### config.mk
export PLATFORM = asap7
export DESIGN_NAME = cypher_detector_stream
export DESIGN_NICKNAME = d
export VERILOG_FILES = /design/src/rtl/cypher_pkg.sv /design/src/rtl/cypher_window.sv /design/src/rtl/cypher_detector_stream.sv
export SDC_FILE = /design/constraint.sdc
export NUM_CORES = 1
export LEC_CHECK = 0
export ABC_AREA = 1
export BUFFER_PORTS_ARGS = -buffer_cell BUFx2_ASAP7_75t_R
export CORE_UTILIZATION = 64
export CORNER = TC
export CTS_BUF_LIST = BUFx16f_ASAP7_75t_R
export DETAILED_ROUTE_END_ITERATION = 7
export HOLD_SLACK_MARGIN = 8.0
export PLACE_DENSITY = 0.88
export SLEW_MARGIN = 20
export SYNTH_ARGS = -nofsm -noshare
export SYNTH_HDL_FRONTEND = slang
export SYNTH_SLANG_ARGS = --single-unit
### constraint.sdc
# times in ps, capacitances in fF
create_clock -name clock -period 540 [get_ports clock]
set_clock_uncertainty 10 [all_clocks]
set_input_delay 54 -clock clock [delete_from_list [all_inputs] [get_ports clock]]
set_output_delay 54 -clock clock [all_outputs]
set_load 0.5 [all_outputs]
### src/rtl/cypher_pkg.sv
// ---------------------------------------------------------------------------
// cypher_pkg
// Shared definitions for the streaming cypher detector:
//   - state_t           : detector FSM encoding (IDLE / ARMED)
//   - DEF_*             : default symbol width, cypher length and counter width
//   - MAX_*             : upper bounds for the generic symbol-extract helper
//   - cypher_sym()      : returns symbol k of a packed cypher (symbol 0 in the
//                         least significant SYM_W bits)
// ---------------------------------------------------------------------------
package cypher_pkg;

    typedef enum logic {
        ST_IDLE  = 1'b0,
        ST_ARMED = 1'b1
    } state_t;

    localparam int DEF_SYM_W      = 4;
    localparam int DEF_CYPHER_LEN = 4;
    localparam int DEF_SUM_W      = 10;

    // Bounds for the helper below; callers zero-extend their cypher to
    // MAX_CYPHER_BITS and truncate the result back to their own SYM_W.
    localparam int MAX_SYM_W       = 32;
    localparam int MAX_CYPHER_BITS = 1024;

    function automatic logic [MAX_SYM_W-1:0] cypher_sym(
        input logic [MAX_CYPHER_BITS-1:0] cy,
        input int                         k,
        input int                         sym_w
    );
        logic [MAX_CYPHER_BITS-1:0] shifted;
        logic [MAX_SYM_W-1:0]       mask;
        shifted = cy >> (k * sym_w);
        mask    = (MAX_SYM_W'(1) << sym_w) - MAX_SYM_W'(1);
        return shifted[MAX_SYM_W-1:0] & mask;
    endfunction

endpackage : cypher_pkg

### src/rtl/cypher_window.sv
// ---------------------------------------------------------------------------
// cypher_window
// Sliding window of the last CYPHER_LEN-1 accepted symbols, a saturating fill
// counter and the comparator that decides whether the symbol being accepted
// this cycle completes the cypher.
//
// Ports:
//   clock       in   rising-edge clock
//   reset       in   asynchronous active-low reset
//   accept      in   a symbol is accepted on this edge
//   flush       in   empty the window (fill=0) on this edge
//   overlap     in   1: keep sliding after a match, 0: restart after a match
//   sym_in      in   symbol being presented
//   cypher      in   latched cypher, symbol 0 in the low bits
//   match_next  out  combinational: this accepting edge completes the cypher
// ---------------------------------------------------------------------------
module cypher_window
    import cypher_pkg::*;
#(
    parameter int SYM_W      = DEF_SYM_W,
    parameter int CYPHER_LEN = DEF_CYPHER_LEN
) (
    input  logic                         clock,
    input  logic                         reset,
    input  logic                         accept,
    input  logic                         flush,
    input  logic                         overlap,
    input  logic [SYM_W-1:0]             sym_in,
    input  logic [SYM_W*CYPHER_LEN-1:0]  cypher,
    output logic                         match_next
);

    localparam int WIN_LEN = CYPHER_LEN - 1;
    localparam int FILL_W  = $clog2(CYPHER_LEN);
    localparam logic [FILL_W-1:0] FILL_FULL = FILL_W'(WIN_LEN);

    // Index 0 is the oldest symbol, index WIN_LEN-1 the newest.
    logic [SYM_W-1:0]      win_reg  [WIN_LEN];
    logic [SYM_W-1:0]      win_next [WIN_LEN];
    logic [FILL_W-1:0]     fill_reg;
    logic [FILL_W-1:0]     fill_next;
    logic [SYM_W-1:0]      cyp_sym  [CYPHER_LEN];
    logic [CYPHER_LEN-1:0] sym_eq;

    genvar gi;

    generate
        for (gi = 0; gi < CYPHER_LEN; gi++) begin : g_cyp_sym
            assign cyp_sym[gi] = SYM_W'(cypher_sym(MAX_CYPHER_BITS'(cypher), gi, SYM_W));
        end

        // Stored symbols line up with cypher symbols 0..CYPHER_LEN-2; the
        // incoming symbol is compared against the last cypher symbol.
        for (gi = 0; gi < WIN_LEN; gi++) begin : g_cmp
            assign sym_eq[gi] = (win_reg[gi] == cyp_sym[gi]);
        end
        assign sym_eq[CYPHER_LEN-1] = (sym_in == cyp_sym[CYPHER_LEN-1]);

        for (gi = 0; gi < WIN_LEN; gi++) begin : g_shift
            if (gi == WIN_LEN - 1) begin : g_tail
                assign win_next[gi] = sym_in;
            end else begin : g_body
                assign win_next[gi] = win_reg[gi+1];
            end
        end
    endgenerate

    // Symbols left over from before a flush are never compared because the
    // fill counter gates the match, so the shift register itself is not wiped.
    assign match_next = accept && (fill_reg == FILL_FULL) && (&sym_eq);

    always_comb begin
        fill_next = fill_reg;
        if (flush) begin
            fill_next = '0;
        end else if (accept) begin
            if (match_next && !overlap) begin
                fill_next = '0;
            end else if (fill_reg != FILL_FULL) begin
                fill_next = fill_reg + FILL_W'(1);
            end
        end
    end

    always_ff @(posedge clock or negedge reset) begin
        if (!reset) begin
            fill_reg <= '0;
            for (int i = 0; i < WIN_LEN; i++) begin
                win_reg[i] <= '0;
            end
        end else begin
            fill_reg <= fill_next;
            if (accept) begin
                for (int i = 0; i < WIN_LEN; i++) begin
                    win_reg[i] <= win_next[i];
                end
            end
        end
    end

endmodule : cypher_window

### src/rtl/cypher_detector_stream.sv
// ---------------------------------------------------------------------------
// cypher_detector_stream
// Watches a stream of SYM_W-bit symbols for a latched CYPHER_LEN-symbol
// cypher and counts detections in a saturating counter with a sticky
// saturation flag.
//
// Ports:
//   clock        in   rising-edge clock
//   reset        in   asynchronous active-low reset
//   fullcypher   in   cypher to latch; symbol k at [k*SYM_W +: SYM_W]
//   cypher_load  in   latch fullcypher, arm detector, empty window
//   seq_input    in   incoming symbol
//   seq_valid    in   seq_input is valid this cycle
//   overlap      in   1: overlapping matches, 0: non-overlapping
//   clear        in   synchronous clear of sum, sat, window and hit
//   armed        out  cypher latched, symbols accepted
//   hit          out  one-cycle pulse per detection
//   sum          out  saturating detection count
//   sat          out  sticky: a detection arrived while sum was at max
// ---------------------------------------------------------------------------
module cypher_detector_stream
    import cypher_pkg::*;
#(
    parameter int SYM_W      = DEF_SYM_W,
    parameter int CYPHER_LEN = DEF_CYPHER_LEN,
    parameter int SUM_W      = DEF_SUM_W
) (
    input  logic                         clock,
    input  logic                         reset,
    input  logic [SYM_W*CYPHER_LEN-1:0]  fullcypher,
    input  logic                         cypher_load,
    input  logic [SYM_W-1:0]             seq_input,
    input  logic                         seq_valid,
    input  logic                         overlap,
    input  logic                         clear,
    output logic                         armed,
    output logic                         hit,
    output logic [SUM_W-1:0]             sum,
    output logic                         sat
);

    localparam logic [SUM_W-1:0] SUM_MAX = {SUM_W{1'b1}};

    state_t                        state_reg;
    state_t                        state_next;
    logic [SYM_W*CYPHER_LEN-1:0]   cypher_reg;
    logic                          hit_reg;
    logic [SUM_W-1:0]              sum_reg;
    logic                          sat_reg;
    logic                          accept;
    logic                          flush;
    logic                          match_next;

    // Load and clear both take priority over an incoming symbol.
    assign accept = (state_reg == ST_ARMED) && seq_valid && !cypher_load && !clear;
    assign flush  = cypher_load || clear;

    cypher_window #(
        .SYM_W      (SYM_W),
        .CYPHER_LEN (CYPHER_LEN)
    ) u_window (
        .clock      (clock),
        .reset      (reset),
        .accept     (accept),
        .flush      (flush),
        .overlap    (overlap),
        .sym_in     (seq_input),
        .cypher     (cypher_reg),
        .match_next (match_next)
    );

    // FSM: state register
    always_ff @(posedge clock or negedge reset) begin
        if (!reset) begin
            state_reg <= ST_IDLE;
        end else begin
            state_reg <= state_next;
        end
    end

    // FSM: next state. ARMED is only left through reset.
    always_comb begin
        state_next = state_reg;
        case (state_reg)
            ST_IDLE:  if (cypher_load) state_next = ST_ARMED;
            ST_ARMED: state_next = ST_ARMED;
            default:  state_next = ST_IDLE;
        endcase
    end

    // FSM: outputs
    always_comb begin
        armed = (state_reg == ST_ARMED);
    end

    always_ff @(posedge clock or negedge reset) begin
        if (!reset) begin
            cypher_reg <= '0;
        end else if (cypher_load) begin
            cypher_reg <= fullcypher;
        end
    end

    // match_next is already suppressed by clear, so hit drops on clear too.
    always_ff @(posedge clock or negedge reset) begin
        if (!reset) begin
            hit_reg <= 1'b0;
        end else begin
            hit_reg <= match_next;
        end
    end

    always_ff @(posedge clock or negedge reset) begin
        if (!reset) begin
            sum_reg <= '0;
            sat_reg <= 1'b0;
        end else if (clear) begin
            sum_reg <= '0;
            sat_reg <= 1'b0;
        end else if (match_next) begin
            if (sum_reg == SUM_MAX) begin
                sat_reg <= 1'b1;
            end else begin
                sum_reg <= sum_reg + SUM_W'(1);
            end
        end
    end

    assign hit = hit_reg;
    assign sum = sum_reg;
    assign sat = sat_reg;

endmodule : cypher_detector_stream
==> Yosys cells after proc, flatten, opt, wreduce, memory -nomap -nowiden <==
Cells that the tools add are included.
{ "word_totals": {"out_inout_bits": 13, "ram_bits": 0, "latch_bits": 0, "romBits": 0, "ff_bits": 43, "mem_count": 0, "in_bits": 26} }
{ "op_classes": {"multipliers": 0, "n_reduce_logical": 18, "n_eq_ne": 8, "n_addsub": 2, "n_div": 0, "order_cmp": 0, "n_shift": 0, "bitwise_logic": 1, "n_mux": 12} }
{ "op_table": {"columns": ["operator", "count"], "rows": [
  ["$mux 10", 3],
  ["$eq 4x4->1", 4],
  ["$add 10x1->10 const B", 1],
  ["$eq 10x10->1 const B", 1],
  ["$mux 2", 4],
  ["$logic_and 1x1->1", 6],
  ["$reduce_and 2->1", 3],
  ["$reduce_bool 2->1", 3],
  ["$mux 1", 4],
  ["$ne 2x2->1 const B", 2],
  ["$reduce_and 4->1", 1],
  ["$logic_not 1->1", 3],
  ["$reduce_bool 3->1", 1],
  ["$add 2x1->2 const B", 1],
  ["$eq 2x2->1 const B", 1],
  ["$pmux 1 s2", 1],
  ["$logic_or 1x1->1", 1],
  ["$not 1->1", 1]
]} }

==> Logic depth before layout (Yosys ltp) <==
Gate-level depths: netlist (run 1).
{ "depth": {"ltp_word": 9, "ltp_mapped": 11} }

==> Hierarchy <==
A second synthesis (run 1) with hierarchy kept.
{ "unflattened": {"cells_unflattened": 258, "area_unflattened_um2": 36.858} }
{ "by_module_without_submodules": {"columns": ["module", "instances", "area_per_inst_um2", "cells_each"], "rows": [
  ["cypher_detector_stream", 1, 22.468, 162],
  ["cypher_window", 1, 14.390, 96]
]} }

==> Least setup slack after synthesis (run 1) <==
No wires, ideal clock.
{ "synth_timing": {"path_kind": "register to register", "startpoint": "register sum_reg[0] (netlist: sum[0])", "endpoint": "register sum_reg[2] (netlist: sum[2])", "path_slack_ps": 233.9, "setup_time_ps": 23.9, "synth_period_minus_slack_ps": 306.1, "stages_incl_launch_ff": 9, "arrival_time_ps": 272.2, "cell_sequence": "DFFASRHQNx1 > NOR2x1 > AND3x1 > NAND3x1 > INVx1 > NAND2x1 > AOI21x1 > NAND2x1 > NAND2x1"} }
{ "synth_between": {"elab_chain_cells": 4, "elab_cells_between_ends": 7, "classes_between": "add/sub: 1; eq/ne: 2; mux: 3; reduce/logical: 1"} }
{ "synth_lines": {"columns": ["element", "line_no", "text"], "rows": [
  ["start: declaration", "cypher_detector_stream.sv:48", "logic [SUM_W-1:0] sum_reg;"],
  ["start signal: assignment", "cypher_detector_stream.sv:124", "sum_reg <= sum_reg + SUM_W'(1);"],
  ["$add 10x1->10", "cypher_detector_stream.sv:124", null],
  ["$mux 10", "cypher_detector_stream.sv:121", "if (sum_reg == SUM_MAX) begin"],
  ["$mux 10", "cypher_detector_stream.sv:120", "end else if (match_next) begin"],
  ["$mux 10", "cypher_detector_stream.sv:117", "end else if (clear) begin"]
]} }
Several ways; a longest one is shown, not always the timed one. The select of a mux whose other input is x is not followed.
A chain may end at the register's enable or synchronous reset.

==> Worst setup path in the final report (run 1) <==
{ "layout_timing": {"startpoint": "register state_reg (netlist: armed)", "endpoint": "register sum_reg[0] (netlist: sum[0])"} }
{ "layout_between": {"elab_chain_cells": 7} }
{ "layout_lines": {"columns": ["element", "line_no", "text"], "rows": [
  ["start: declaration", "cypher_detector_stream.sv:44", "state_t state_reg;"],
  ["start signal: assignment", "cypher_detector_stream.sv:77", "state_reg <= state_next;"],
  ["$logic_and 1x1->1 (3 in series)", "cypher_detector_stream.sv:55", "assign accept = (state_reg == ST_ARMED) && seq_valid && !cypher_load && !clear;"],
  ["$logic_and 1x1->1 (2 in series)", "cypher_window.sv:70", "assign match_next = accept && (fill_reg == FILL_FULL) && (&sym_eq);"],
  ["$reduce_bool 2->1 (no source line)", null, null],
  ["$reduce_and 2->1 (no source line)", null, null]
]} }
Every way passes these cells.

==> impl_metrics.json, run 1 <==
{
  "first_global_vias": 2743,
  "place_hpwl_um": 636.4,
  "largest_register_ff_count": 16,
  "core.rowCount": 30,
  "critPathMaxFanout": 16,
  "num_vias": 3006,
  "cts_hold_buffers": 0,
  "hold-path-cell-count": 2,
  "fillerInstances": 324,
  "worstSkewPairLatency_ps": 41,
  "combined_area_of_all_synthesized_cells_um2": 45.05,
  "synth_cells": 343,
  "worst_r2r_path_depth": 10,
  "diode_count": 0,
  "final_period_minus_worst_setup_slack_ps": 347.2,
  "compound_gate_portion_of_the_synthesized_area": 0.1337,
  "fin_total_pwr_mw": 0.2886,
  "crit_path_start_kind": "flip-flop",
  "main_combinational_cell_family_by_area_after_synthesis": "simple AND/OR/NAND/NOR gates",
  "reg2reg_to": "sum[0]",
  "critical_path_buf_inv_count": 1,
  "irDropWorstVdd_mv": 2.118,
  "critical-path-max-stage-delay_ps": 63,
  "outcome": "completed",
  "syn_area_per_cell_um2": 0.1313,
  "rsz0062_at_grt": "no",
  "core_region_area_um2": 67.36,
  "hp-class": "in -> reg",
  "synth-async-reset-ratio": 1.000,
  "cts-htree-levels": 2,
  "count_of_buffers_inserted_at_the_top_level_ports": 38,
  "timing_max_transition_violations_final": 0,
  "grt_first_pass_wirelength_mm": 1.285,
  "floorplan.initialDensity": 0.6688,
  "cp_cell_sequence": "NOR2x1 > NAND2x2 > INVx2 > NAND2x1 > NOR2x1 > NAND2x1 > NOR2x1 > NAND3x1 > OAI21x1 > NOR2x1",
  "cts_repair_resize_count": 0,
  "cts_num_sinks": 43,
  "final_count_of_negative_setup_slack_endpoints": 0,
  "layout_worst_path_cycle_share": 0.6430,
  "drt-total-wl_um": 798,
  "placement.cell_area_um2": 50.48,
  "route.detailed.vias_per_inst": 6.276,
  "critical_path_class": "reg -> reg",
  "cp.arrival_ps": 358,
  "setup_buffers_after_cts": 0,
  "worst_path_most_repeated_cell": "NOR2x1_ASAP7_75t_R",
  "gp_routability_congestion": 0.5766,
  "post_route_cells_drive_above_1_share": 0.2315,
  "master_of_the_slowest_instance_on_the_critical_path": "DFFASRHQNx1_ASAP7_75t_R",
  "drc_errors": 0,
  "critical_path.top_delay_family": "simple AND/OR/NAND/NOR gates",
  "timing.fmax_ghz": 2.880,
  "worst_hold_slack_ps": 22.77,
  "power.density_cell_area_nw_per_um2": 5520,
  "hold_path_end": "cypher_reg[6]",
  "worst_setup_hold_path_clk_slew_ps": 12,
  "detail_route.iter0.violations": 78,
  "dieArea_um2": 108.0,
  "post_synth_fa_ha_maj_area_fraction": 0,
  "final_antenna_net_count": 0,
  "ys_dominant_reg_cell": "DFFASRHQNx1_ASAP7_75t_R",
  "leakage_nw": 34.28,
  "worst_ep_required_time_ps": 551,
  "ys_warn_count": 1,
  "tns_ps": 0,
  "cts_buffer_depth": 2,
  "maximum_number_of_pins_on_one_net_before_global_route_repair": 44,
  "timing.hold.worst.start": "fullcypher[6]",
  "finish.instance_area_um2": 52.28,
  "area.sequential_um2": 16.30,
  "ff2ff_setup_slack_ps": 193,
  "crit_start": "armed",
  "cts_inserted_buffers": 5,
  "max_slew_margin": 0.4273,
  "grt_use_total": 0.09252,
  "worst_pin_slew_ps": 183.3,
  "global_route.overflow_total": 0,
  "synth_xor_area_frac": 0.1032,
  "area_of_the_multi_input_gates_um2": 25.70,
  "worst_setup_ep_type": "flip-flop",
  "chipWidth_um": 10.39,
  "postSynthRegisterBits": 43,
  "layout-area-overhead-vs-synth_pct": 16.05,
  "number_of_nets_in_the_layout": 444,
  "detailedRoute.firstPassIterationCount": 3,
  "floorplan.die.height_um": 10.39,
  "hold_viol_final": 0,
  "cts_root_buf": "BUFx16f_ASAP7_75t_R",
  "rr_startpoint": "armed",
  "synth_cell_types": 27,
  "i_o_pin_count": 39,
  "max_cap_check_violation_count": 0,
  "seq_area_frac_synth": 0.3618,
  "cts_tree": "done",
  "synth_simple_gate_area_frac": 0.3337,
  "wl_per_cell_um": 1.666
}
## worst max-delay path by stage
stage                     endpoint  slack [ps]  cells after the start
after floorplan             sum[2]         234                      8
after global placement      sum[3]         169                      9
after detailed placement    sum[3]         162                      9
after CTS                   sum[0]         196                     10
after global routing        sum[0]         184                     10
final                       sum[0]         193                     10
## cells in the mapped netlist (all sizes together), types with 6 or more instances
library cell	instances	area [µm²]
NAND3	11	1.895
AND2	6	0.5249
NAND2	53	4.695
OAI21	12	1.400
AO21	32	2.799
XNOR2	11	1.764
XOR2	18	2.887
NOR2	68	6.124
BUF	13	1.021
INV	44	1.983
AND3	10	0.8748
DFFASRHQN	43	16.30
## layer usage
metal  routed length [µm]  share of wire  track usage
M4                     84           0.11      0.02789
M5                     23          0.029      0.02553
M6                      0              0            0
M3                    392           0.49       0.1795
M7                      0              0            0
M2                    298           0.37       0.2190
## cell type report
class	count	share of cell area
clock inverter	3	0.003904
tie	43	0.03597
multi-input combinational	242	0.4916
timing repair buffer	39	0.05466
sequential	43	0.3118
tap	60	0.03346
clock buffer	5	0.03067
inverter	44	0.03793
## cell families after synthesis
family          count (synthesis)
buf+inv                        57
compound gates                 58
xor+xnor                       29
simple gates                  155
other cells                     1
flops                          43
## where the power goes
part           switching [mW]  leakage (nW)  total, mW  internal [mW]
logic                  0.0468          24.6     0.0887         0.0418
clock network          0.0383          2.76      0.104         0.0657
registers              0.0162          6.95     0.0960         0.0797
## placed cells by master, fill, tap and decap left out, drive strengths merged, types with 4 or more instances in the layout
cell type	synthesis	layout
AO21	32	32
BUF	13	44
AND3	10	10
NOR2	68	68
NAND3	11	11
OAI21	12	12
NAND2	53	53
OA21	4	4
XNOR2	11	11
XOR2	18	18
TIEHI	1	43
INV	44	47
NOR3	4	4
AND2	6	6
DFFASRHQN	43	43
## metrics by stage
| step | utilization | std cells | setup WS (ps) |
|---|---|---|---|
| detailed placement | 0.7494 | 471 | 161.7 |
| global route | 0.7762 | 479 | 183.6 |
| floorplan | - | 385 | 233.9 |
| CTS | 0.7762 | 479 | 196.3 |
| global placement | 0.7494 | 471 | 168.7 |
| finish | 0.7762 | 479 | 192.8 |
Note: power is estimated with default switching activity, not from simulation.
==> inputs of run 2 (changes only) <==
--- a/config.mk
+++ b/config.mk
@@ -5,14 +5,14 @@
 export SDC_FILE = /design/constraint.sdc
 export NUM_CORES = 1
 export LEC_CHECK = 0
-export ABC_AREA = 1
+export ABC_AREA = 0
 export BUFFER_PORTS_ARGS = -buffer_cell BUFx2_ASAP7_75t_R
-export CORE_UTILIZATION = 64
+export CORE_UTILIZATION = 57
 export CORNER = TC
 export CTS_BUF_LIST = BUFx16f_ASAP7_75t_R
 export DETAILED_ROUTE_END_ITERATION = 7
 export HOLD_SLACK_MARGIN = 8.0
-export PLACE_DENSITY = 0.88
+export PLACE_DENSITY = 0.81
 export SLEW_MARGIN = 20
 export SYNTH_ARGS = -nofsm -noshare
 export SYNTH_HDL_FRONTEND = slang
==> constraint.sdc (replaced) <==
# times in ps, capacitances in fF
create_clock -name clock -period 325 [get_ports clock]
set_clock_uncertainty 10 [all_clocks]
set_input_delay 32.5 -clock clock [delete_from_list [all_inputs] [get_ports clock]]
set_output_delay 32.5 -clock clock [all_outputs]
set_load 0.5 [all_outputs]
==> impl_metrics.json, run 2 <==
{
  "outcome": "completed",
  "count_of_buffers_inserted_at_the_top_level_ports": 38,
  "gp_routability_congestion": 0.5349,
  "post-synth-top-area-cell": "DFFASRHQNx1_ASAP7_75t_R",
  "critical_path_class": "reg -> reg",
  "crit_path_start_kind": "flip-flop",
  "floorplan.die.height_um": 9.436,
  "worst_pin_slew_ps": 178.5,
  "crit_path_end": "sum[6]",
  "swShare": 0.2722,
  "worstSkewPairLatency_ps": 41,
  "power_internal_mw": 0.2880,
  "ff2ff_setup_slack_ps": 10,
  "rr_startpoint": "cypher_reg[4]",
  "placement.cell_area_um2": 38.32,
  "hp-class": "in -> reg",
  "global_route.overflow_total": 0,
  "drc_errors": 0,
  "reg2reg_to": "sum[6]",
  "num_vias": 2167,
  "cts_root_buf": "BUFx16f_ASAP7_75t_R",
  "final_period_minus_worst_setup_slack_ps": 314.8,
  "wl_per_cell_um": 1.548,
  "most_frequent_standard_cell_in_the_layout_excluding_fill_and_tap_cells": "BUFx2_ASAP7_75t_R",
  "maximum_number_of_pins_on_one_net_before_global_route_repair": 44,
  "postSynthRegisterBits": 43,
  "synth_most_common_cell": "DFFASRHQNx1_ASAP7_75t_R",
  "final_antenna_net_count": 0,
  "worst_setup_hold_path_clk_slew_ps": 12,
  "critPathMaxFanout": 8,
  "finish.instance_area_um2": 41.54,
  "irDropWorstVdd_mv": 4.634,
  "core_region_area_um2": 53.93,
  "cts-htree-levels": 2,
  "fin_total_pwr_mw": 0.3958,
  "synth_top_area_frac": 0.5171,
  "setup_buffers_after_cts": 0,
  "leakage_nw": 29.83,
  "cts_buffer_depth": 2,
  "cts_inserted_buffers": 5,
  "combined_area_of_all_synthesized_cells_um2": 31.52,
  "placed_cells": 345,
  "layout-area-overhead-vs-synth_pct": 31.78,
  "final_core_utilization": 0.7702,
  "place_hpwl_um": 413.7,
  "synth_cell_types": 27,
  "tns_ps": 0,
  "detailedRoute.firstPassIterationCount": 4,
  "crit_start": "cypher_reg[4]",
  "route.detailed.vias_per_inst": 5.825,
  "power.share.clock": 0.433,
  "cp.arrival_ps": 326,
  "fillerInstances": 288,
  "detail_route.iter0.violations": 50,
  "timing.hold.worst.start": "seq_input[0]",
  "first_global_vias": 2127,
  "ys_warn_count": 1,
  "cts_num_sinks": 43,
  "ys_dominant_reg_cell": "DFFASRHQNx1_ASAP7_75t_R",
  "worst_ep_required_time_ps": 336,
  "combinationalPowerShare": 0.190,
  "worst_setup_ep_type": "flip-flop",
  "diode_count": 0,
  "drt-total-wl_um": 576,
  "i_o_pin_count": 39,
  "power_frac_seq": 0.376,
  "final_count_of_negative_setup_slack_endpoints": 0,
  "post_route_cells_drive_above_1_share": 0.3931,
  "dieArea_um2": 89.04,
  "hold_viol_final": 0,
  "layout_worst_path_cycle_share": 0.9687,
  "seq_area_frac_synth": 0.5171,
  "synth.area.top_cells": "DFFASRHQNx1_ASAP7_75t_R, AO21x1_ASAP7_75t_R, NOR2x1_ASAP7_75t_R, XNOR2x2_ASAP7_75t_R, AOI21x1_ASAP7_75t_R",
  "yosys-top-cells-count": "DFFASRHQNx1_ASAP7_75t_R, AO21x1_ASAP7_75t_R, NOR2x1_ASAP7_75t_R",
  "grt_first_pass_wirelength_um": 951,
  "worst_r2r_path_depth": 6,
  "rsz0062_at_grt": "no",
  "cts_tree": "done",
  "chipWidth_um": 9.436,
  "timing_max_transition_violations_final": 0,
  "timing.fmax_ghz": 3.176,
  "max_cap_check_violation_count": 0,
  "grt_use_total": 0.08562,
  "core.rowCount": 27,
  "power.density_cell_area_nw_per_um2": 9529,
  "largest_register_ff_count": 16,
  "floorplan.initialDensity": 0.5845,
  "netSwitchingPower_mw": 0.1077,
  "layout.cells.most_common_list": "BUFx2_ASAP7_75t_R, DFFASRHQNx1_ASAP7_75t_R, TIEHIx1_ASAP7_75t_R",
  "max_slew_margin": 0.4422,
  "synth_cells": 203,
  "syn_area_per_cell_um2": 0.1553,
  "finish.cell_count_without_fillers": 372,
  "synth-async-reset-ratio": 1.000,
  "number_of_nets_in_the_layout": 343
}
-- run 2: cell count changes after synthesis, moves of 8 or more --
cell,delta
OAI21x1_ASAP7_75t_R,-11
NAND2x1_ASAP7_75t_R,-42
XOR2x2_ASAP7_75t_R,-12
AOI21x1_ASAP7_75t_R,+8
NOR2x1_ASAP7_75t_R,-44
NAND3x1_ASAP7_75t_R,-9
INVx1_ASAP7_75t_R,-20
-- run 2: cells by family (layout without fill, tap and decap cells) --
kind of cell,Yosys count,after routing,synth area share
AND/OR/NAND/NOR,70,71,0.2081
flip-flops,43,43,0.5171
other,1,43,0.001388
buffers and inverters,28,100,0.05180
AO/OA/AOI/OAI,46,46,0.1452
XOR/XNOR,15,15,0.07632
-- run 2: through the flow --
stage | setup slack [ps] | hold WS, ps
4_1_cts | 0.8098 | 8.487
3_5_place_dp | -3.013 | 43.84
2_1_floorplan | -8.550 | 1.337
5_1_grt | 3.770 | 9.082
6_report | 10.16 | 9.650
3_3_place_gp | -1.845 | 44.12
-- run 2: routing by layer --
metal | GRT usage | vias up | routed length (µm)
M2 | 0.1671 | 1156 | 191
M3 | 0.1797 | 130 | 298
M5 | 0.03190 | 0 | 22
M4 | 0.03932 | 25 | 64
M7 | 0 | - | 0
M1 | - | 856 | -
M6 | 0 | 0 | 0
-- run 2: worst min path at each step --
stage               depth (start not counted)  slack [ps]              endpoint
floorplan                                   0           1                 armed
global placement                            2          44                sum[9]
detailed placement                          2          44                sum[9]
CTS                                         2           8  u_window.win_next[5]
global route                                2           9  u_window.win_next[4]
finish                                      2          10  u_window.win_next[4]
-- run 2: what timing repair did --
| item | in CTS | in global routing |
|---|---|---|
| resized for setup | 0 | 1 |
| setup endpoints to repair | 7 | 7 |
| pin swaps | 1 | 0 |
| hold buffers | 17 | 1 |
| endpoints found under the hold margin | 18 | 1 |
| gates cloned | 1 | 0 |
-- run 2: critical path, stage by stage, from the launching register on --
cell and delay (ps):
DFFASRHQNx1_ASAP7_75t_R 66, XNOR2x2_ASAP7_75t_R 34, AND4x1_ASAP7_75t_R 30, AND4x1_ASAP7_75t_R 46
AND4x2_ASAP7_75t_R 56, AO21x1_ASAP7_75t_R 24, AND3x2_ASAP7_75t_R 28
-- run 2: area by class of cell --
cell class	instances	area, µm²	area share
flip-flops and latches	43	16.30	0.3924
multi-input cells	132	13.66	0.3289
repair buffers	71	5.395	0.1299
tie cells	43	1.881	0.04528
clock buffers	5	1.604	0.03861
well taps	54	1.575	0.03791
inverters	21	0.9331	0.02246
clock inverters	3	0.1895	0.004563
-- run 2: power by group through the flow --
stage	combinational (mW)	clock, mW	sequential, mW
after CTS	0.0751	0.172	0.149
final	0.0754	0.171	0.149
after floorplan	0.0498	0	0.150
after global routing	0.0790	0.177	0.150
after detailed placement	0.0708	0	0.151
after global placement	0.0700	0	0.151
==> inputs of run 3 (changes only) <==
--- a/config.mk
+++ b/config.mk
@@ -7,12 +7,13 @@
 export LEC_CHECK = 0
 export ABC_AREA = 0
 export BUFFER_PORTS_ARGS = -buffer_cell BUFx2_ASAP7_75t_R
-export CORE_UTILIZATION = 57
+export CORE_UTILIZATION = 51
 export CORNER = TC
 export CTS_BUF_LIST = BUFx16f_ASAP7_75t_R
 export DETAILED_ROUTE_END_ITERATION = 7
 export HOLD_SLACK_MARGIN = 8.0
-export PLACE_DENSITY = 0.81
+export PLACE_DENSITY = 0.77
+export SKIP_CTS_REPAIR_TIMING = 1
 export SLEW_MARGIN = 20
 export SYNTH_ARGS = -nofsm -noshare
 export SYNTH_HDL_FRONTEND = slang
==> constraint.sdc (replaced) <==
# times in ps, capacitances in fF
create_clock -name clock -period 280 [get_ports clock]
set_clock_uncertainty 10 [all_clocks]
set_input_delay 28 -clock clock [delete_from_list [all_inputs] [get_ports clock]]
set_output_delay 28 -clock clock [all_outputs]
set_load 0.5 [all_outputs]
==> impl_metrics.json, run 3 (same netlist as run 2, synthesis figures left out) <==
{
  "worst_ep_required_time_ps": 294,
  "fillerInstances": 295,
  "violations_in_the_final_reports": "negative setup slack",
  "critical_path_class": "reg -> reg",
  "worst_pin_slew_ps": 189.6,
  "leakage_nw": 36.47,
  "rsz0062_at_grt": "yes",
  "wl_per_cell_um": 1.620,
  "crit_path_start_kind": "flip-flop",
  "rr_startpoint": "sum[1]",
  "tns_ps": -417.5,
  "final_period_minus_worst_setup_slack_ps": 329.3,
  "hold_viol_final": 0,
  "area.sequential_um2": 16.30,
  "area_of_the_multi_input_gates_um2": 13.81,
  "layout-area-overhead-vs-synth_pct": 43.80,
  "num_vias": 2399,
  "cts_inserted_buffers": 5,
  "most_frequent_standard_cell_in_the_layout_excluding_fill_and_tap_cells": "BUFx2_ASAP7_75t_R",
  "diode_count": 0,
  "detailedRoute.firstPassIterationCount": 4,
  "post-route-worst-setup-slack_ps": -49.27,
  "reg2reg_to": "sum[4]",
  "ff2ff_setup_slack_ps": -49,
  "max_slew_margin": 0.4076,
  "final_core_utilization": 0.7658,
  "m3RoutedLength_um": 347,
  "power.density_cell_area_nw_per_um2": 10570,
  "grt_first_pass_wirelength_um": 959,
  "finish.cell_count_without_fillers": 413,
  "i_o_pin_count": 39,
  "layout.cells.most_common_list": "BUFx2_ASAP7_75t_R, BUFx3_ASAP7_75t_R, DFFASRHQNx1_ASAP7_75t_R, TIEHIx1_ASAP7_75t_R, AO21x1_ASAP7_75t_R",
  "first_global_vias": 2181,
  "wl_m2_um": 235,
  "dieArea_um2": 97.24,
  "worst_r2r_path_depth": 7,
  "floorplan.die.height_um": 9.861,
  "cp.arrival_ps": 343,
  "timing.fmax_ghz": 3.037,
  "final_antenna_net_count": 0,
  "grt_use_total": 0.07667,
  "detail_route.iter0.violations": 26,
  "critPathMaxFanout": 8,
  "hp-class": "in -> reg",
  "global_route.overflow_total": 0,
  "gp_routability_congestion": 0.5845,
  "irDropWorstVdd_mv": 4.654,
  "drc_errors": 0,
  "core.rowCount": 28,
  "drt-total-wl_um": 669,
  "worst_setup_ep_type": "flip-flop",
  "critical-path-max-stage-delay_ps": 63,
  "cts_tree": "done",
  "timing_max_transition_violations_final": 0,
  "place_hpwl_um": 435.8,
  "timing.hold.worst.start": "clear",
  "final_count_of_negative_setup_slack_endpoints": 13,
  "crit_start": "sum[1]",
  "count_of_buffers_inserted_at_the_top_level_ports": 38,
  "number_of_nets_in_the_layout": 382,
  "chipWidth_um": 9.861,
  "floorplan.initialDensity": 0.5325,
  "layout_worst_path_cycle_share": 1.176,
  "core_region_area_um2": 59.19,
  "maximum_number_of_pins_on_one_net_before_global_route_repair": 44,
  "worst_setup_hold_path_clk_slew_ps": 11,
  "post_route_cells_drive_above_1_share": 0.4678,
  "master_of_the_slowest_instance_on_the_critical_path": "DFFASRHQNx1_ASAP7_75t_R",
  "largest_register_ff_count": 16,
  "cts_buffer_depth": 2,
  "worstSkewPairLatency_ps": 41,
  "cts_num_sinks": 43,
  "placed_cells": 376,
  "max_cap_check_violation_count": 0,
  "route.detailed.vias_per_inst": 5.809,
  "m4RoutedLength_um": 62,
  "outcome": "finished, violations left",
  "crit_path_end": "sum[4]",
  "worst_path_most_repeated_cell": "OR4x1_ASAP7_75t_R",
  "cts-htree-levels": 2,
  "cts_root_buf": "BUFx16f_ASAP7_75t_R",
  "cp_cell_sequence": "OR4x2 > OR4x1 > OR4x1 > AND4x2 > BUFx3 > NAND2x1 > AND3x2"
}
-- run 3: changes by cell type in the layout (fill, tap and decap cells not counted), sizes merged --
cell  delta
BUF     +39
-- run 3: worst min path at each step --
stage	to	slack [ps]	cells past startpoint
after detailed placement	cypher_reg[6]	42	2
after global routing	sum[9]	10	3
final	sum[9]	10	3
after global placement	cypher_reg[14]	41	2
after floorplan	armed	-3	0
after CTS	cypher_reg[3]	-2	2
-- run 3: final cells by class --
type | count | share of cell area
inverters | 21 | 0.02059
repair buffers | 110 | 0.1981
flip-flops and latches | 43 | 0.3596
clock inverters | 3 | 0.004181
multi-input cells | 132 | 0.3046
clock buffers | 5 | 0.03538
well taps | 56 | 0.03602
tie cells | 43 | 0.04149
-- run 3: metrics by stage --
step	cell area [µm²]	hold WS, ps	power [mW]	setup WS (ps)
after global routing	45.33	9.514	0.4911	-53.76
after global placement	40.91	41.48	0.2696	-46.04
after CTS	42.70	-2.156	0.4690	-49.44
final	45.33	9.704	0.4790	-49.27
after floorplan	33.36	-3.163	0.2321	-53.09
after detailed placement	40.91	41.89	0.2712	-49.83
-- run 3: critical path, delay by kind of cell (launching register included) --
family / cells / cell delay, ps
buffers and inverters: 1 / 26
DFF: 1 / 63
and+or+nand+nor: 6 / 212
-- run 3: power by group --
part	switching [mW]	internal (mW)
registers	0.0131	0.157
clock network	0.0735	0.126
logic	0.0441	0.0646
-- run 3: metal layers --
layer,share of wire,global-route usage
M2,0.35,0.1669
M3,0.52,0.1526
M4,0.093,0.03246
M5,0.033,0.02342
M6,0,0
M7,0,0
